$ cat src/rtl/serial_subtractor.sv
// Bit-serial unsigned subtractor: Diff = A - B, one bit per clock, LSB first,
// behind a start/done handshake. Borrow is set iff A < B.
module serial_subtractor #(
  parameter int WIDTH = 8
) (
  input  logic             clk,
  input  logic             rst,
  input  logic             start,
  input  logic [WIDTH-1:0] A,
  input  logic [WIDTH-1:0] B,
  output logic             busy,
  output logic             done,
  output logic [WIDTH-1:0] Diff,
  output logic             Borrow
);

  localparam int CW = $clog2(WIDTH + 1);

  typedef enum logic [1:0] {IDLE, RUN, DONE} state_t;

  state_t           state_q, state_d;
  logic [WIDTH-1:0] sa_q, sa_d, sb_q, sb_d, res_q, res_d, diff_q, diff_d;
  logic [CW-1:0]    cnt_q, cnt_d;
  logic             bw_q, bw_d, busy_q, busy_d, done_q, done_d, borrow_q, borrow_d;

  // Full-subtractor cell on the current LSBs
  logic a_bit, b_bit, d_bit, bw_next;
  logic [WIDTH-1:0] res_shift;

  assign a_bit   = sa_q[0];
  assign b_bit   = sb_q[0];
  assign d_bit   = a_bit ^ b_bit ^ bw_q;
  assign bw_next = (~a_bit & b_bit) | (~(a_bit ^ b_bit) & bw_q);

  // Result fills from the MSB end so bit 0 lands at position 0 after WIDTH shifts
  generate
    if (WIDTH == 1) begin : g_w1
      assign res_shift = d_bit;
    end else begin : g_wn
      assign res_shift = {d_bit, res_q[WIDTH-1:1]};
    end
  endgenerate

  always_ff @(posedge clk) begin
    if (rst) begin
      state_q  <= IDLE;
      sa_q     <= '0;
      sb_q     <= '0;
      res_q    <= '0;
      diff_q   <= '0;
      cnt_q    <= '0;
      bw_q     <= 1'b0;
      busy_q   <= 1'b0;
      done_q   <= 1'b0;
      borrow_q <= 1'b0;
    end else begin
      state_q  <= state_d;
      sa_q     <= sa_d;
      sb_q     <= sb_d;
      res_q    <= res_d;
      diff_q   <= diff_d;
      cnt_q    <= cnt_d;
      bw_q     <= bw_d;
      busy_q   <= busy_d;
      done_q   <= done_d;
      borrow_q <= borrow_d;
    end
  end

  always_comb begin
    state_d  = state_q;
    sa_d     = sa_q;
    sb_d     = sb_q;
    res_d    = res_q;
    diff_d   = diff_q;
    cnt_d    = cnt_q;
    bw_d     = bw_q;
    busy_d   = busy_q;
    done_d   = 1'b0;
    borrow_d = borrow_q;
    case (state_q)
      IDLE: begin
        busy_d = 1'b0;
        if (start) begin
          state_d = RUN;
          sa_d    = A;
          sb_d    = B;
          cnt_d   = '0;
          bw_d    = 1'b0;
          busy_d  = 1'b1;
        end
      end
      RUN: begin
        sa_d  = sa_q >> 1;
        sb_d  = sb_q >> 1;
        res_d = res_shift;
        bw_d  = bw_next;
        cnt_d = cnt_q + CW'(1);
        if (cnt_q == CW'(WIDTH - 1)) begin
          state_d  = DONE;
          diff_d   = res_shift;
          borrow_d = bw_next;
          done_d   = 1'b1;
        end
      end
      DONE: begin
        state_d = IDLE;
        busy_d  = 1'b0;
      end
      default: state_d = IDLE;
    endcase
  end

  assign busy   = busy_q;
  assign done   = done_q;
  assign Diff   = diff_q;
  assign Borrow = borrow_q;

endmodule

$ cat config.mk
export PLATFORM = asap7
export DESIGN_NAME = serial_subtractor
export DESIGN_NICKNAME = d
export VERILOG_FILES = /design/src/rtl/serial_subtractor.sv
export SDC_FILE = /design/constraint.sdc
export NUM_CORES = 1
export LEC_CHECK = 0
export BUFFER_PORTS_ARGS = -buffer_cell BUFx2_ASAP7_75t_R
export CAP_MARGIN = 15
export CORE_UTILIZATION = 30
export CORNER = WC
export CTS_CLUSTER_SIZE = 12
export DETAILED_ROUTE_END_ITERATION = 10
export PLACE_DENSITY_LB_ADDON = 0.08
export SYNTH_ARGS = -nofsm -noshare
export SYNTH_HDL_FRONTEND = slang
export SYNTH_SLANG_ARGS = --single-unit
$ cat constraint.sdc
# times in ps, capacitances in fF
create_clock -name clk -period 540 [get_ports clk]
set_clock_uncertainty 15 [all_clocks]
set_input_delay 135 -clock clk [delete_from_list [all_inputs] [get_ports clk]]
set_output_delay 135 -clock clk [all_outputs]
set_load 2 [all_outputs]
==> metrics list, run 1 <==
* Largest net degree at the start of global routing: 31
* Post-detail-place hpwl: ~380 um
- Via count normalized by instance count: ~6.4
- Across the run, the number of max-cap violations was 0.
- Leak pwr: approximately 0.37 uW
- The setup path with the least slack is of type flop to flop.
* Via count: just under 2000
* CTS HTree Levels: 2
- For this configuration, the core starts out at a cell density of 0.305.
- Number of warnings issued by yosys: 1
* Endpoint of the worst register-to-register path: sb_q[1]
- Wire segments on M4 add up to 36 um in the final route.
- The floorplan step defined a die boundary enclosing about 150 sq um.
- Setup crit start kind: flop
- The number of global-route vias before repair was between 1500 and 2000.
- At the end of routability-driven placement, the weighted congestion stood at a little over 0.5.
- Length of routed wiring on M2: roughly 250 um
* Cts repair resizes: 0
- Hold_buf cts: 0
- In the final layout, the share of cells above drive strength 1 is 0.364.
* Count of nets after finishing: 255
- Area Overhead vs Synth: 4.90%
- Root Buffer: BUFx2
- CP endpoint kind: flop
- Top cell type's share of synthesized area: 0.390
- Relative max-transition margin: 0.229
- Prevailing post-synth register cell: DFFHQNx1
- Counting the buffers created by CTS gives 5.
* Post-route ant nets: 0
- R2r startpoint: state_q[1]
- For the pin with the worst max-slew slack, the measured transition is roughly 250 ps.
* Top-Level Pins: 30
* Number of filler cells placed in the layout: around 500
* Placed cells: between 300 and 400
- Final number of hold-violating endpoints: 0
- Clock latency on the worst-skew pair, taken at its later pin, is around 84 ps.
* Final wirelength: roughly 570 um
- After synthesis, the netlist uses 24 different library cells.
* Number of instances on the worst hold path: 2
- Across all register-to-register paths, the minimum setup slack is around 100 ps.
* Max Transition Viols Final: 0
- Global-route wire length before repair: approximately 910 um
- Post-synthesis cell count: 245
- Minimum period implied by the final worst setup slack: 436 ps
* Number of placement rows: 37
* Pwr dens: about 4800 nW/um^2
* Most common cell in the netlist: INVx1
- The highest layer touched by signal routing is M5.
- DRC viols: 0
* Routed len/inst: approximately 1.8 um
* Area occupied by multi-input gates: roughly 12 sq um
- Highest attainable clock frequency: 2290 MHz
* Initial detailed-routing violation count: 55
- In the finished design, the share of the clock period the worst path needs comes to 0.807.
* Diode insertion count for antenna repair: 0
* Sequential element share of the synthesized area: 0.390
- The worst hold path terminates at cnt_q[0].
* Horiz. Die Dim: about 12 um
- Biggest fanout along the worst timing path: 30
* Flop and latch count out of synthesis: a little over 40
* TritonCTS clock tree: done
* Non-Filler Instances: 310
- Setup TNS: 0 ps
* Worst IR drop on VDD: ~1.4 mV
- Setup violations remaining at the end of the flow were counted as 0.
* Syn_area_per_cell: approximately 0.13 sq um
- Post-synthesis async set-or-reset flop share: 0
- Setup repair after global routing left no endpoint under its margin.
* Combined area of all synthesized cells: between 30 and 40 sq um
* Cell count of the worst reg-to-reg path: 4
* Most frequent cells after synthesis: INVx1, DFFHQNx1, BUFx2, OA211x2, AND3x1
- Summed over all instances, the cell type with the most area after synthesis is DFFHQNx1.
* Number of buffers added for setup after CTS: 0
- The floorplan step set the die height to between 10 and 15 um.
- Most area-consuming cells after synthesis: DFFHQNx1, OA211x2, BUFx2
- Number of search-and-repair iterations in the first detailed-routing pass: 4
- Core outline area: 100 sq um
- GR Overflow Total: 0
- Signal arrival time at the worst endpoint: around 480 ps
* M3 routed WL: 269 um
- Data required time at the worst endpoint: ~590 ps
- Count of port buffers added during placement: 29
- Register clock-pin slew on the reported worst setup and hold paths: around 64 ps
- Counting every sink on the clock net gives roughly 40.
- The path class of the tightest hold or removal check is input pin to flop.
* Storage cell area: ~12 sq um
- Total routing resource utilization after global routing: 0.0482
- Hold path startpoint: rst
- Buffer depth of the longest clock path: 2
- The number of nets in the synthesized netlist is 265.
- Result of the run: finished clean
[flip-flops by register name, indices dropped and copies added, names as in the netlist]
register / count
Diff: 8
sa_q: 8
sb_q: 8
res_q: 7
cnt_q: 4
state_q: 2
Borrow: 1
busy: 1
bw_q: 1
done: 1
[area by class of cell]
| type | instances | share of cell area |
|---|---|---|
| Multi-Input combinational cell | 110 | 0.383 |
| Clock buffer | 8 | 0.0376 |
| Tap cell | 74 | 0.0671 |
| Sequential cell | 41 | 0.372 |
| Inverter | 42 | 0.0571 |
| Timing Repair Buffer | 35 | 0.0830 |
[per-stage QoR]
stage	instance area, sq um	setup slack (ps)	util	total power [uW]	hold slack, ps
6_report	32.1	104	0.320	155	56.4
5_1_grt	32.1	87.0	0.320	160	54.1
4_1_cts	32.1	104	0.320	156	55.2
3_5_place_dp	30.9	84.6	0.308	99.2	71.6
3_3_place_gp	30.9	84.8	0.308	99.3	72.4
2_1_floorplan	30.6	127	-	98.8	67.0
[worst max-delay path, stage by stage (launching register included)]
cell and delay [ps]:
DFFHQNx2 145, BUFx2 108, AND3x1 64, AO221x1 31
OA211x2 39
[logic make-up (layout without fill, tap and decap cells)]
logic type      Yosys count  in the layout  share of synthesized area
simple gates             40             40                      0.118
fa+ha+maj                 1              1                    0.00666
buf+inv                  94             85                      0.208
compound gates           69             69                      0.277
flops                    41             41                      0.390
[worst max path at each step]
stage	from	endpoint	slack, ps	depth (start not counted)
final	state_q[1]	sb_q[1]	104	4
after global routing	state_q[1]	sb_q[0]	87	4
after CTS	state_q[1]	sa_q[0]	104	4
after detailed placement	rst	Diff[6]	85	4
after global placement	rst	Diff[6]	85	4
after floorplan	start	sb_q[4]	127	6
[layer usage]
layer,vias to the layer above,global-route usage
M6,0,0
M1,792,-
M3,74,0.0945
M5,0,0.0129
M2,1091,0.108
M7,-,0
M4,15,0.0197
[placed cells by master, fill, tap and decap left out, types with 4 or more instances in the layout]
| master | count |
|---|---|
| AO21x1 | 9 |
| AND3x1 | 14 |
| BUFx2 | 38 |
| OR3x1 | 9 |
| OA211x2 | 33 |
| DFFHQNx1 | 40 |
| AND2x2 | 4 |
| NAND2x1 | 5 |
| AO221x1 | 13 |
| INVx1 | 42 |
[power by group]
part           total (uW)  switching (uW)  internal, uW  leakage (uW)
Clock                58.6            24.5          34.1        0.0231
Sequential           76.6            1.68          74.8         0.111
Combinational        19.6            9.10          10.3         0.232
Total                 155            35.3           119         0.366
Power figures use the tool's default switching activity.
==> inputs of run 2 (changes only) <==
Clock period 540 ps to 430 ps, I/O delays scaled along.
==> run 2 against run 1 <==
Compared with the run above:
- cell area rose by 1.0%
- setup slack lost 54 ps
- total power increased by 12%
- sequential share of layout area fell by 0.37 points
- cell count grew 3.2%
- hold slack got worse by 5.0 ps
- largest cell class unchanged
- non-clock buffer count grew 10
- register-to-register slack worse by 54 ps
==> metrics list, run 2 (synthesized netlist as in run 1, its figures left out) <==
* Result of the run: finished clean (unchanged)
- The final number of hold-violating endpoints is 0 (unchanged).
- The number of filler cells placed in the layout is 494 (was 495).
- Area Overhead vs Synth: 5.95% (was 4.90%)
* Period utilisation layout: 0.883 (was 0.807)
- Ratio of cells with drive above 1 in the final layout: 0.390 (was 0.364)
* CTS HTree Levels: 2 (unchanged)
- Number of buffers added for setup after CTS: 0 (unchanged)
* Total routing resource utilization after global routing: 0.0467 (was 0.0482)
* Hold path startpoint: A[2] (was rst)
- M4 wire len: 35 um (was 36 um)
* Clock Latency Late Sink: 82 ps (was 84 ps)
- The achievable frequency is 2630 MHz (was 2290 MHz).
* Relative max-transition margin: 0.632 (was 0.229)
- The number of clock sinks is 41 (unchanged).
- The total of buffers placed on input and output ports came to 29 (unchanged).
* Number of placement rows: 37 (unchanged)
- Setup crit start kind: flop (unchanged)
* Final wirelength: 548 um (was 567 um)
* FF-to-FF setup slack: 50 ps (was 104 ps)
- The post-layout total power is 174 uW (was 155 uW).
* Buffer depth of the longest clock path: 2 (unchanged)
- The floorplan die height is 12.1 um (unchanged).
- Top-Level Pins: 30 (unchanged)
* Die Footprint: 147 sq um (unchanged)
* Leading cell type in the layout, fill and taps excluded: BUFx2 (was INVx1)
- The initial detailed-routing violation count was 78 (was 55).
- Worst Hold End: sa_q[2] (was cnt_q[0])
- The worst vdd rail ir drop is 1.35 mV (was 1.40 mV).
- Data required time at the worst endpoint: 476 ps (was 585 ps)
- R2r startpoint: state_q[1] (unchanged)
- Actual transition at the worst max-transition pin: 118 ps (was 247 ps)
- Post-Route Hold Slack: 51.4 ps (was 56.4 ps)
- GR Overflow Total: 0 (unchanged)
- The leakage power total was 0.368 uW (was 0.366 uW).
* Total non-filler cell area in the finished layout: 32.5 sq um (was 32.1 sq um)
- Global-route wire length before repair: 880 um (was 906 um)
- Via count: 1919 (was 1972)
* Length of routed wiring on M2: 249 um (unchanged)
* Pwr dens: 5350 nW/um^2 (was 4820 nW/um^2)
- Max Transition Viols Final: 0 (unchanged)
- The CTS clock-pin slew for the worst setup and hold paths was 63 ps (was 64 ps).
- The number of nets at the end of the flow was 265 (was 255).
- The endpoint of the worst register-to-register path is sb_q[5] (was sb_q[1]).
- The clock tree root buffer cell is BUFx2 (unchanged).
- The type of the worst min-delay path is input pin to flop (unchanged).
- The most congested layer reported by global routing is M2 (unchanged).
- Start-to-end type of the worst setup path: flop to flop (unchanged)
* M4 Resource Use GR: 0.0189 (was 0.0197)
- The TritonCTS clock tree is done (unchanged).
- The type of element capturing the critical path is a flop (unchanged).
- The count of max-cap constraint violations is 0 (unchanged).
- The count of unresolved DRC violations after routing came to 0 (unchanged).
- The biggest fanout along the worst timing path came to 17 (was 30).
- Core outline area: 100 sq um (unchanged)
- Horiz. Die Dim: 12.1 um (unchanged)
- Setup TNS: 0 ps (unchanged)
- Number of search-and-repair iterations in the first detailed-routing pass: 4 (unchanged)
- Number of instances on the worst hold path: 4 (was 2)
- Unrepaired setup endpoints after global routing: no (unchanged)
- The M2 demand-to-capacity share in global routing is 0.111 (was 0.108).
- The worst-case reg-to-reg path depth is 4 (unchanged).
- Hold_buf cts: 0 (unchanged)
* Cts repair resizes: 0 (unchanged)
- Diode insertion count for antenna repair: 0 (unchanged)
- M3 demand-to-capacity share in global routing: 0.0872 (was 0.0945)
* Routed len/inst: 1.71 um (was 1.83 um)
- Largest net degree at the start of global routing: 23 (was 31)
- The final-report setup violation count was 0 (unchanged).
- The starting utilization of the core area came to 0.305 (unchanged).
- Post-route ant nets: 0 (unchanged)
* Post-detail-place hpwl: 397 um (was 376 um)
* Signal arrival time at the worst endpoint: 425 ps (was 481 ps)
- Minimum period implied by the final worst setup slack: 380 ps (was 436 ps)
* M3 routed WL: 253 um (was 269 um)
- Number of buffers added by the clock tree synthesis step: 5 (unchanged)
* Via count normalized by instance count: 6.00 (was 6.36)
- Commonest cells after routing, fill and taps aside: BUFx2, INVx1, DFFHQNx1, OA211x2, AND3x1 (was INVx1, DFFHQNx1, BUFx2, OA211x2, AND3x1).
- The area after detailed placement is 31.7 sq um (was 30.9 sq um).
- The number of global-route vias before repair came to 1823 (was 1873).
* Final weighted congestion of routability-driven global placement: 0.509 (was 0.517)
-- run 2: area by class of cell --
cell class / count / area (sq um) / area share
clock buffer: 7 / 0.685 / 0.0211
clock inverter: 1 / 0.102 / 0.00314
inverter: 42 / 1.84 / 0.0566
multi-input combinational: 110 / 12.3 / 0.379
sequential: 41 / 12.0 / 0.369
tap: 74 / 2.16 / 0.0665
timing repair buffer: 45 / 3.41 / 0.105
-- run 2: worst max path at each step --
stage                          start  endpoint  depth (start not counted)
after floorplan                start   sb_q[4]                          6
after global placement    state_q[1]   sa_q[5]                          4
after detailed placement  state_q[1]   sa_q[5]                          4
after CTS                 state_q[1]   sb_q[6]                          4
after global routing      state_q[1]   sb_q[0]                          4
final                     state_q[1]   sb_q[5]                          4
-- run 2: metal layers --
metal  vias to the layer above  part of all wire
M7                           -                 0
M6                           0                 0
M5                           0             0.016
M4                          17             0.064
M3                          76              0.46
M2                        1014              0.45
M1                         812                 -
-- run 2: where the power goes --
part	switching (uW)	internal [uW]	total, uW
clock network	30.7	21.6	52.4
registers	1.78	93.9	95.8
logic	11.8	13.6	25.6
-- run 2: worst max-delay path: stages (launching register included) --
cell and delay [ps]:
DFFHQNx2 155, NAND2x1 44, BUFx2 57, AO221x1 47, OA211x2 39
-- run 2: per-stage QoR --
| stage | worst slack, ps | util | instances |
|---|---|---|---|
| finish | 50.3 | 0.324 | 320 |
| global route | 30.1 | 0.324 | 320 |
| CTS | 46.0 | 0.324 | 320 |
| detailed placement | 57.6 | 0.316 | 312 |
| global placement | 57.6 | 0.316 | 312 |
| floorplan | 44.5 | - | 245 |
==> inputs of run 3 (changes only) <==
Settings changed: CORE_MARGIN from default to 0.5.
==> run 3 against run 2 <==
Compared with the run above:
- non-clock buffer count decreased by 2
- cell area increased by 0.36%
- global-route usage increased by 0.89 points
- setup slack lost 6.3 ps
- count of clock-buffer cells in the layout is the same
- critical path type unchanged
- largest cell class unchanged
- highest routed layer unchanged
==> metrics list, run 3 (synthesized netlist as in run 1, its figures left out) <==
- Root Buffer: BUFx2 (unchanged)
- The leakage power total is 0.373 uW (was 0.368 uW).
- The worst slew margin relative to its limit was 0.617 (was 0.632).
* Unrepaired setup endpoints after global routing: no (unchanged)
* Number of instances on the worst hold path: 2 (was 4)
* Biggest fanout along the worst timing path: 17 (unchanged)
- Start-to-end type of the worst setup path: flop to flop (unchanged)
- The number of vias per cell is 5.95 (was 6.00).
- The required time of the critical path is 477 ps (was 476 ps).
* CP max-delay cell: DFFHQNx2 (unchanged)
* Setup violation total in the final timing report: 0 (unchanged)
- Setup crit start kind: flop (unchanged)
* Number of placement rows: 37 (unchanged)
* Highest metal layer used by the detailed router: M5 (unchanged)
* Signal arrival time at the worst endpoint: 433 ps (was 425 ps)
- The total of buffers placed on input and output ports was 29 (unchanged).
- Sink count of the clock tree: 41 (unchanged)
- Final weighted congestion of routability-driven global placement: 0.505 (was 0.509)
- The clock latency reported for the late side of the worst-skew pair was 83 ps (was 82 ps).
* Via count: 1891 (was 1919)
- The final number of max-transition violations came to 0 (unchanged).
* Die Footprint: 123 sq um (was 147 sq um)
- The worst-case reg-to-reg path depth is 4 (unchanged).
* CTS HTree Levels: 2 (unchanged)
- Hold_buf cts: 0 (unchanged)
- Worst IR drop on VDD: 1.51 mV (was 1.35 mV)
- The fraction of final layout cells sized beyond drive strength 1 came to 0.385 (was 0.390).
- The type of element capturing the critical path was a flop (unchanged).
- The floorplan die height was 11.1 um (was 12.1 um).
- The final number of hold-violating endpoints was 0 (unchanged).
- The post-layout total power came to 184 uW (was 174 uW).
* Total routing resource utilization after global routing: 0.0556 (was 0.0467)
* Buffer and inverter count on the worst path: 1 (unchanged)
* Cell area reported after detailed placement: 31.6 sq um (was 31.7 sq um)
- The number of filler cells placed in the layout came to 478 (was 494).
- The actual transition at the worst max-transition pin is 123 ps (was 118 ps).
- The M4 routed wirelength was 28 um (was 35 um).
- The count of max-cap constraint violations came to 0 (unchanged).
- Global-route wire length before repair: 859 um (was 880 um)
- Crit-path cells: NAND2x1, BUFx2, AO221x1, OA211x2 (unchanged)
* Leading cell type in the layout, fill and taps excluded: BUFx2 (unchanged)
- The post-CTS setup buffer count was 0 (unchanged).
- Top-Level Pins: 30 (unchanged)
* Buffer depth of the longest clock path: 2 (unchanged)
- The number of search-and-repair iterations in the first detailed-routing pass was 4 (unchanged).
* Result of the run: finished clean (unchanged)
- The number of antenna cells inserted was 0 (unchanged).
- The delay of the slowest critical-path stage was 157 ps (was 155 ps).
- DRC viols: 0 (unchanged)
- The leftover overflow at the end of global routing was 0 (unchanged).
* Number of buffers added by the clock tree synthesis step: 5 (unchanged)
* Path class of the lowest-slack min-delay path: input pin to flop (unchanged)
- Post-route ant nets: 0 (unchanged)
- The count of cell instances traversed by the critical path came to 4 (unchanged).
- The achievable frequency is 2590 MHz (was 2630 MHz).
- The average detailed-routed wire length per instance was 1.69 um (was 1.71 um).
- The floorplan core area is 100 sq um (unchanged).
- Initial detailed-routing violation count: 68 (was 78)
* Area Overhead vs Synth: 6.33% (was 5.95%)
- Period utilisation layout: 0.898 (was 0.883)
- CP delay by family, top: flip-flops (unchanged)
- Setup TNS: 0 ps (unchanged)
- Length of routed wiring on M2: 244 um (was 249 um)
- Total non-filler cell area in the finished layout: 32.6 sq um (was 32.5 sq um)
* Pwr dens: 5650 nW/um^2 (was 5350 nW/um^2)
- The horizontal die dimension was 11.1 um (was 12.1 um).
- The M3 wirelength from detailed routing came to 250 um (was 253 um).
- TritonCTS clock tree: done (unchanged)
* Count of nets after finishing: 263 (was 265)
* Minimum period implied by the final worst setup slack: 386 ps (was 380 ps)
- Post-detail-place hpwl: 379 um (was 397 um)
* Register clock-pin slew on the reported worst setup and hold paths: 63 ps (about the same)
* Commonest cells after routing, fill and taps aside: BUFx2, INVx1, DFFHQNx1, OA211x2, AND3x1 (unchanged)
- The count of cells resized by post-cts repair came to 0 (unchanged).
- The sum of routed wire length over all layers was 536 um (was 548 um).
* Initial core utilization: 0.305 (unchanged)
* Largest net degree at the start of global routing: 24 (was 23)
- The number of global-route vias before repair was 1805 (was 1823).
run 3: worst register-to-register path, stage by stage, from the launching register on:
cell	delay, ps
DFFHQNx2	157
NAND2x1	48
BUFx2	57
AO221x1	49
OA211x2	39
run 3: stage by stage:
step	worst slack [ps]	utilization	hold slack (ps)	instances
finish	44.0	0.325	30.9	318
global route	29.7	0.325	29.0	318
CTS	46.1	0.325	29.2	318
detailed placement	56.3	0.315	73.0	310
global placement	52.8	0.315	72.5	310
floorplan	44.5	-	67.0	245
run 3: path summary, 6_finish.rpt:
path               from       end  slack (ps)
max          state_q[1]   sa_q[5]          44
min                 rst  cnt_q[0]          31
max reg2reg  state_q[1]   sa_q[5]          44
min reg2reg    cnt_q[2]  cnt_q[2]          72
run 3: cell type report:
class	count	area, sq um	area share
clock buffers	7	0.919	0.0282
repair buffers	43	3.32	0.102
well taps	74	2.16	0.0662
multi-input cells	110	12.3	0.378
clock inverters	1	0.0729	0.00224
inverters	42	1.84	0.0564
flip-flops and latches	41	12.0	0.367
run 3: where the power goes:
part | switching [uW] | leakage (uW) | internal (uW)
clock network | 30.9 | 0.0176 | 31.7
registers | 1.76 | 0.111 | 93.9
logic | 11.9 | 0.245 | 13.6
total | 44.6 | 0.373 | 139
run 3: layer usage:
metal  up-vias  track usage
M1         808            -
M2         995        0.128
M3          71        0.108
M4          17       0.0194
M5           0       0.0160
M6           0            0
M7           -            0
